`config.mk`:
```
export PLATFORM = asap7
export DESIGN_NAME = train_sequencer
export DESIGN_NICKNAME = d
export VERILOG_FILES = /design/src/rtl/train_sequencer.sv
export SDC_FILE = /design/constraint.sdc
export NUM_CORES = 1
export LEC_CHECK = 0
export BUFFER_PORTS_ARGS = -buffer_cell BUFx3_ASAP7_75t_R
export CAP_MARGIN = 0
export CELL_PAD_IN_SITES_DETAIL_PLACEMENT = 0
export CELL_PAD_IN_SITES_GLOBAL_PLACEMENT = 1
export CORE_MARGIN = 1
export CORE_UTILIZATION = 44
export CORNER = TC
export DETAILED_ROUTE_END_ITERATION = 16
export GPL_ROUTABILITY_DRIVEN = 1
export PLACE_DENSITY = 0.86
export SLEW_MARGIN = 20
export SYNTH_ARGS = -nofsm -noshare
export SYNTH_HDL_FRONTEND = slang
export SYNTH_SLANG_ARGS = --single-unit
```
`constraint.sdc`:
```
# times in ps, capacitances in fF
create_clock -name clk -period 342 [get_ports clk]
set_input_delay 68.4 -clock clk [delete_from_list [all_inputs] [get_ports clk]]
set_output_delay 68.4 -clock clk [all_outputs]
set_load 2 [all_outputs]
```
`src/rtl/train_sequencer.sv`:
```
// train_sequencer: walks sample memory, feeds words to the autoencoder datapath
// with valid/ready, and counts completed training iterations up to MAX_ITER.
module train_sequencer #(
  parameter int DATA_W     = 16,
  parameter int ADDR_W     = 10,
  parameter int DATA_DEPTH = 1024,
  parameter int END_MARKER = 332,
  parameter int MAX_ITER   = 10000,
  parameter int ITER_W     = 17
) (
  input  logic              clk,
  input  logic              rst_n,
  input  logic              start,
  input  logic              abort,
  output logic [ADDR_W-1:0] mem_addr,
  input  logic [DATA_W-1:0] mem_rdata,
  output logic [DATA_W-1:0] dp_data,
  output logic              dp_valid,
  output logic              dp_last,
  input  logic              dp_ready,
  input  logic              dp_done,
  output logic [ITER_W-1:0] iter_count,
  output logic              busy,
  output logic              finished
);
  typedef enum logic [2:0] {IDLE, FETCH, CAPTURE, PRESENT, WAIT_DP, DONE} state_t;
  state_t state;
  logic [ITER_W-1:0] iter_next;
  logic              is_marker;
  assign iter_next = iter_count + ITER_W'(1);
  assign is_marker = mem_rdata == DATA_W'(END_MARKER);
  always_ff @(posedge clk or negedge rst_n)
    if (!rst_n) begin
      state      <= IDLE;
      mem_addr   <= '0;
      dp_data    <= '0;
      dp_valid   <= 1'b0;
      dp_last    <= 1'b0;
      iter_count <= '0;
      busy       <= 1'b0;
      finished   <= 1'b0;
    end else if (abort && busy) begin
      state    <= IDLE;
      dp_valid <= 1'b0;
      dp_last  <= 1'b0;
      busy     <= 1'b0;
    end else
      case (state)
        IDLE, DONE:
          if (start && !abort) begin
            state      <= FETCH;
            mem_addr   <= '0;
            iter_count <= '0;
            busy       <= 1'b1;
            finished   <= 1'b0;
          end
        FETCH: state <= CAPTURE;
        CAPTURE: begin
          dp_data  <= is_marker ? '0 : mem_rdata;
          dp_last  <= is_marker;
          dp_valid <= 1'b1;
          state    <= PRESENT;
        end
        PRESENT:
          if (dp_ready) begin
            dp_valid <= 1'b0;
            mem_addr <= mem_addr == ADDR_W'(DATA_DEPTH - 1) ? '0 : mem_addr + ADDR_W'(1);
            state    <= dp_last ? WAIT_DP : FETCH;
          end
        WAIT_DP:
          if (dp_done) begin
            iter_count <= iter_next;
            state      <= iter_next == ITER_W'(MAX_ITER) ? DONE : FETCH;
            busy       <= iter_next != ITER_W'(MAX_ITER);
            finished   <= iter_next == ITER_W'(MAX_ITER);
          end
        default: state <= IDLE;
      endcase
endmodule
```
==> results.cfg, run 1 <==
[detailed_routing]
viasPerCell = 6.32
wirelength_um = 854
vias = 3294
wl_per_cell_um = 1.64
ant_nets = 0
m2Wirelength_um = 334
wl_m4_um = 102
drcViolationCount = 0
drt_iter0_drc = 51
first_pass_iters = 2
m3_length_um = 391

[power_and_ir_drop]
ir_drop_uv = 3980
power-per-cell-area_nw_per_um2 = 15900
fin_total_pwr_mw = 0.857
p_leak_nw = 41.9

[clock_tree]
htreeDepth = 2
cts_setup_buffers = 0
root_buffer = BUFx2
insertion_delay_ps = 58
cts_made_buffers = 5
path_clk_slew_ps = 45
cts_hold_buf = 0
cts_resized = 0
ctsLongestPathBuffers = 2
cts_tree = built
numClockSinks = 50

[sta]
timing.final.crit_share_pct = 95.2
setup_viol = 0
period_needed_ps = 325
clock_skew_ps = 5.89
worstMarginPinSlew_ps = 155
final-max-slew-violation-count = 0
tns_ps = 0
grt_setup_unrepaired = false
fmax_mhz = 3070
relSlewSlack_pct = 51.5
hold_viol = 0

[synth]
yosys.area.top_type = DFFASRHQNx1
synth_area_leaders = DFFASRHQNx1, AO21x1, INVx1, AND2x2, OA21x2
seq_area_frac_synth_pct = 44.9
synthCells = 320
async_flop_share_pct = 100
ys.flop_type = DFFASRHQNx1
postSynthAreaPerCell_sq_um = 0.132
synth-seq-cells = 50
syn_area_sq_um = 42.2
ys_types = 29
yosys_warnings = 1
yosysTopAreaCellShare_pct = 44.9

[critical_path]
slowest_stage = OR5x1
arrival_ps = 372
slowest_delay_ps = 72
critPathKind = reg2reg
crit_chain = OR5x1 > OR3x2 > NOR2x2 > XNOR2x1 > AND5x2 > OA211x2
start_kind = flop
worst_r2r_path_depth = 6
required_ps = 389
crit_fanout = 7
cp-end-kind = flop

[finish]
syn_to_final_growth_pct = 27.5
antenna_cells = 0
drive_gt1_share_pct = 33.9
nNetsFinal = 472
final_util_pct = 58.6

[floorplan]
start_util_pct = 46.0
core_area_sq_um = 91.9
io_pins = 69
die_w_um = 11.8
fp-row-count = 35
fp.dieArea_sq_um = 139
die_h_um = 11.8

[place]
gp_congestion = 0.552
portBuffers = 68
hpwl_um = 662

[grt]
grt_max_degree = 51
grt_usage_pct = 7.70
grt_pass1_vias = 3032
grt_pass1_wl_um = 1400
gr-total-overflow = 0

[outcome]
status = completed

[min_path]
hold_path.class = in2async

[run]
maxCapViolations = 0
==> stage by stage <==
stage / instances / hold WS (ps) / instance area [sq um] / setup slack [ps]
2_1_floorplan: 369 / 47.2 / 44.4 / 19.5
3_3_place_gp: 513 / 70.4 / 53.0 / 24.7
3_5_place_dp: 513 / 70.2 / 53.0 / 23.7
4_1_cts: 521 / 28.8 / 53.8 / 19.4
5_1_grt: 521 / 27.9 / 53.8 / 11.4
6_report: 521 / 27.7 / 53.8 / 16.6
==> cells in the final DEF, fill, tap and decap left out, types with 10 or more instances in the layout <==
cell,n
DFFASRHQNx1,50
INVx1,63
BUFx3,84
TIEHIx1,50
NOR2x1,14
AND3x1,13
AND4x1,10
NAND2x1,12
AO21x1,39
AND2x2,20
OA21x2,15
OR3x1,12
OR4x1,10
==> cell families after synthesis <==
group | Yosys count | synth area share (%)
buf+inv | 73 | 8.29
other cells | 1 | 0.104
flops | 50 | 44.9
xor+xnor | 7 | 2.76
compound gates | 82 | 20.1
simple gates | 107 | 23.8
==> critical path: cells and delay by family (launching register included) <==
family / cells / cell delay [ps]
XOR/XNOR: 1 / 26
flip-flops: 1 / 69
AO/OA/AOI/OAI: 1 / 28
AND/OR/NAND/NOR: 4 / 189
==> cell type report <==
cell class | count | area (sq um)
Fill cell | 524 | 38.0
Multi-Input combinational cell | 196 | 19.7
Sequential cell | 50 | 19.0
Timing Repair Buffer | 84 | 7.35
Inverter | 63 | 2.76
Tie cell | 50 | 2.19
Tap cell | 70 | 2.04
Clock buffer | 8 | 0.816
==> power by group <==
part / leakage (nW) / internal [mW] / switching [mW]
sequential: 7.95 / 0.240 / 0.0482
clock: 0.955 / 0.0398 / 0.0537
combinational: 33.0 / 0.244 / 0.232
==> routing by layer <==
layer  global-route usage (%)  vias to the layer above  part of all wire [%]
M7                          0                        -                     0
M6                          0                        0                     0
M5                       2.11                        0                   3.0
M4                       3.98                       27                    12
M3                       14.4                      187                    46
M2                       17.5                     1805                    39
M1                          -                     1275                     -
==> synth_stat cells (7+ instances only) <==
cell type    number
INVx1            63
DFFASRHQNx1      50
AO21x1           39
AND2x2           20
OA21x2           15
NOR2x1           14
AND3x1           13
NAND2x1          12
OR3x1            12
AND4x1           10
OR4x1            10
BUFx2             9
OA211x2           9
OR2x2             9
OAI21x1           7
==> path summary, 6_finish.rpt <==
path                               startpoint           to  slack [ps]
worst max-delay path            iter_count[4]     state[2]          17
worst min-delay path                    rst_n  dp_data[13]          28
worst max register to register  iter_count[4]     state[2]          17
worst min register to register    dp_data[10]  dp_data[10]          68
max in group asynchronous               rst_n  mem_addr[9]         276
min in group clk                        abort         busy          35
==> sequential cells by signal, indices dropped and copies added, names as in the netlist <==
register,count
dp_data,16
dp_valid,1
dp_last,1
state,3
finished,1
iter_count,17
mem_addr,10
busy,1
(Power assumes the default switching activity.)
==> inputs of run 2 (changes only) <==
PLACE_DENSITY = 0.8   (was 0.86)
==> results.cfg, run 2 (synthesis gave the netlist of run 1 again) <==
[outcome]
status = completed

[clock_tree]
path_clk_slew_ps = 45
numClockSinks = 50
cts_made_buffers = 5
cts_hold_buf = 0
cts_resized = 0
insertion_delay_ps = 57
ctsLongestPathBuffers = 2
cts_setup_buffers = 0
htreeDepth = 2
cts_tree = built
root_buffer = BUFx2

[place]
hpwl_um = 667
dp_cells = 512
place_area_sq_um = 52.9
gp_congestion = 0.536
portBuffers = 68
pre_cts_ws_ps = 22.5

[detailed_routing]
wirelength_um = 846
wl_per_cell_um = 1.63
vias = 3228
viasPerCell = 6.21
first_pass_iters = 3
ant_nets = 0
drcViolationCount = 0
drt_iter0_drc = 56

[sta]
relSlewSlack_pct = 49.9
fmax_mhz = 3110
period_needed_ps = 322
fin_hold_ws_ps = 22.6
hold_viol = 0
worst_slack_ps = 20.0
clock_skew_ps = 6.00
setup_viol = 0
worstMarginPinSlew_ps = 160
timing.final.crit_share_pct = 94.2
grt_setup_unrepaired = false
final-max-slew-violation-count = 0
tns_ps = 0

[finish]
stdcell_count = 520
final_area_sq_um = 53.5
top_register = iter_count
syn_to_final_growth_pct = 26.7
nFillCells = 548
drive_gt1_share_pct = 33.8
register_area_sq_um = 19.0
nNetsFinal = 471
top_regs = iter_count x17, dp_data x16, mem_addr x10
most-common-layout-cells = BUFx3, INVx1, DFFASRHQNx1, TIEHIx1, AO21x1
antenna_cells = 0
layout_commonest_cell = BUFx3
multi_input_area_sq_um = 19.7
largest_reg_flops = 17

[power_and_ir_drop]
ir_drop_uv = 4770
p_leak_nw = 41.4
power-per-cell-area_nw_per_um2 = 15600

[critical_path]
reg2reg_from = iter_count[4]
slowest_delay_ps = 71
critPathKind = reg2reg
crit_chain = OR5x1 > OR3x2 > NOR2x2 > XNOR2x1 > AND5x2 > OA211x2
worstSetupEndpoint = state[2]
worstReg2RegEnd = state[2]
crit_fanout = 7
start_kind = flop
cp-startpoint = iter_count[4]
slowest_stage = OR5x1
worst_r2r_path_depth = 6
required_ps = 387
r2r_slack_ps = 20
cp-end-kind = flop
arrival_ps = 367

[grt]
grt_pass1_vias = 3066
grt_max_degree = 51
gr-total-overflow = 0
grt_pass1_wl_um = 1420
grt_usage_pct = 7.79

[floorplan]
fp.dieArea_sq_um = 139
start_util_pct = 46.0
core_area_sq_um = 91.9
fp-row-count = 35
die_h_um = 11.8
io_pins = 69
die_w_um = 11.8

[min_path]
hold_path.class = in2async

[run]
maxCapViolations = 0
-- run 2: critical path: cells and delay by family, from the launching register on --
kind	cells	cell delay [ps]
xor+xnor	1	26
compound gates	1	29
simple gates	4	187
flops	1	68
-- run 2: per-stage QoR --
stage          power, mW  utilization (%)
2_1_floorplan      0.620                -
3_3_place_gp       0.767             57.6
3_5_place_dp       0.770             57.6
4_1_cts            0.844             58.2
5_1_grt            0.874             58.2
6_report           0.837             58.2
-- run 2: final cells by class --
cell class / count / area share [%]
clock inverters: 1 / 0.136
multi-input cells: 196 / 36.8
well taps: 70 / 3.82
clock buffers: 7 / 0.954
flip-flops and latches: 50 / 35.4
repair buffers: 83 / 13.6
inverters: 63 / 5.15
tie cells: 50 / 4.09
-- run 2: routing by layer --
layer  GRT usage [%]  routed length (um)  up-vias
M4              3.40                  91       33
M5              2.05                  30        0
M2              17.7                 327     1753
M3              15.1                 396      170
M7                 0                   0        -
M6                 0                   0        0
M1                 -                   -     1272
-- run 2: power by group --
group	total [mW]	switching [mW]	leakage (nW)	internal (mW)
Clock	0.0756	0.0537	0.554	0.0219
Sequential	0.289	0.0491	7.95	0.240
Combinational	0.472	0.230	32.9	0.242
-- run 2: worst min-delay path by stage --
| stage | startpoint | to | slack (ps) | cells after the start |
|---|---|---|---|---|
| final | rst_n | dp_data[14] | 23 | 1 |
| after CTS | rst_n | dp_data[14] | 28 | 1 |
| after global placement | dp_data[0] | dp_data[0] | 70 | 2 |
| after floorplan | rst_n | busy | 47 | 0 |
| after global routing | rst_n | dp_data[14] | 27 | 1 |
| after detailed placement | dp_data[4] | dp_data[4] | 70 | 2 |
==> inputs of run 3 (changes only) <==
CAP_MARGIN = not set   (was 0)
CORE_UTILIZATION = 45   (was 44)
PLACE_DENSITY = 0.82   (was 0.8)
clock period = 420 ps   (was 342 ps; I/O delays follow)
==> results.cfg, run 3 (synthesis gave the netlist of run 1 again) <==
[finish]
antenna_cells = 0
top_register = iter_count
final_util_pct = 57.9
most-common-layout-cells = BUFx3, INVx1, DFFASRHQNx1, TIEHIx1, AO21x1
top_regs = iter_count x17, dp_data x16, mem_addr x10
drive_gt1_share_pct = 31.8
layout_commonest_cell = BUFx3
nNetsFinal = 458
syn_to_final_growth_pct = 24.6
largest_reg_flops = 17

[sta]
final-max-slew-violation-count = 0
grt_setup_unrepaired = false
timing.final.crit_share_pct = 82.6
tns_ps = 0
worstMarginPinSlew_ps = 153
fmax_mhz = 2880
period_needed_ps = 347
clock_skew_ps = 6.28
relSlewSlack_pct = 52.3
setup_viol = 0
worst_slack_ps = 73.3
hold_viol = 0

[clock_tree]
ctsLongestPathBuffers = 2
cts_hold_buf = 0
root_buffer = BUFx2
numClockSinks = 50
cts_made_buffers = 5
cts_tree = built
cts_resized = 0
htreeDepth = 2
cts_setup_buffers = 0
path_clk_slew_ps = 44
insertion_delay_ps = 58

[critical_path]
cp-end-kind = flop
worst_r2r_path_depth = 6
required_ps = 476
r2r_slack_ps = 73
start_kind = flop
critPathKind = reg2reg
arrival_ps = 403
crit_fanout = 16

[detailed_routing]
wl_per_cell_um = 1.65
drt_iter0_drc = 88
first_pass_iters = 5
drcViolationCount = 0
m2Wirelength_um = 319
highest_layer = M5
vias = 3239
wl_m4_um = 101
wirelength_um = 835
ant_nets = 0
m3_length_um = 392
viasPerCell = 6.39

[grt]
gr-total-overflow = 0
grt_pass1_vias = 3099
grt_max_degree = 51
grt_usage_pct = 7.57
grt_pass1_wl_um = 1380

[power_and_ir_drop]
switching_share_pct = 39.5
clkPwrFrac_pct = 11.2
power-per-cell-area_nw_per_um2 = 12900
combPwrFrac_pct = 52.8
ir_drop_uv = 3090
p_leak_nw = 39.7
p_seq_share_pct = 36.0
internal-power_mw = 0.411
p_switching_mw = 0.268

[place]
pre_cts_ws_ps = 81.6
portBuffers = 68
hpwl_um = 639
gp_congestion = 0.534

[min_path]
hold_path.class = in2async

[floorplan]
fp-row-count = 35
start_util_pct = 46.5
core_area_sq_um = 90.8
die_w_um = 11.7
io_pins = 69
fp.dieArea_sq_um = 137
die_h_um = 11.7

[outcome]
status = completed

[run]
maxCapViolations = 0
## run 3: power by group through the flow
stage	registers (mW)	logic (mW)	clock network (mW)
after floorplan	0.234	0.271	0
after global placement	0.248	0.359	0
after global routing	0.249	0.378	0.0812
after CTS	0.245	0.362	0.0775
after detailed placement	0.249	0.361	0
final	0.245	0.359	0.0762
## run 3: path summary, 6_finish.rpt
kind                               start       endpoint
hold / removal                     rst_n    dp_data[13]
max in group asynchronous          rst_n    mem_addr[5]
hold reg to reg            iter_count[4]  iter_count[4]
setup / recovery                state[0]  iter_count[7]
setup reg to reg                state[0]  iter_count[7]
min in group clk            mem_rdata[2]     dp_data[2]
## run 3: final cells by class
class                   count  area, sq um
well taps                  70         2.04
tie cells                  50         2.19
repair buffers             70         6.12
flip-flops and latches     50         19.0
fillers                   545         38.2
inverters                  63         2.76
multi-input cells         196         19.7
clock buffers               8        0.816
## run 3: critical path, stage by stage, from the launching register on
cell         delay, ps
DFFASRHQNx1        101
INVx1               49
AND4x1              46
INVx1               10
AO221x1             71
AO21x1              36
AO32x1              30
## run 3: per-layer routing
| layer | vias up | track usage [%] |
|---|---|---|
| M1 | 1247 | - |
| M2 | 1798 | 16.8 |
| M3 | 160 | 14.6 |
| M4 | 34 | 4.05 |
| M5 | 0 | 1.71 |
| M6 | 0 | 0 |
| M7 | - | 0 |
## run 3: through the flow
step           std cells  hold slack (ps)  total power [mW]  area [sq um]
2_1_floorplan        369             61.0             0.505          44.4
3_3_place_gp         499             63.2             0.607          51.8
3_5_place_dp         499             64.6             0.610          51.8
4_1_cts              507             43.3             0.684          52.6
5_1_grt              507             40.5             0.708          52.6
6_report             507             39.4             0.680          52.6
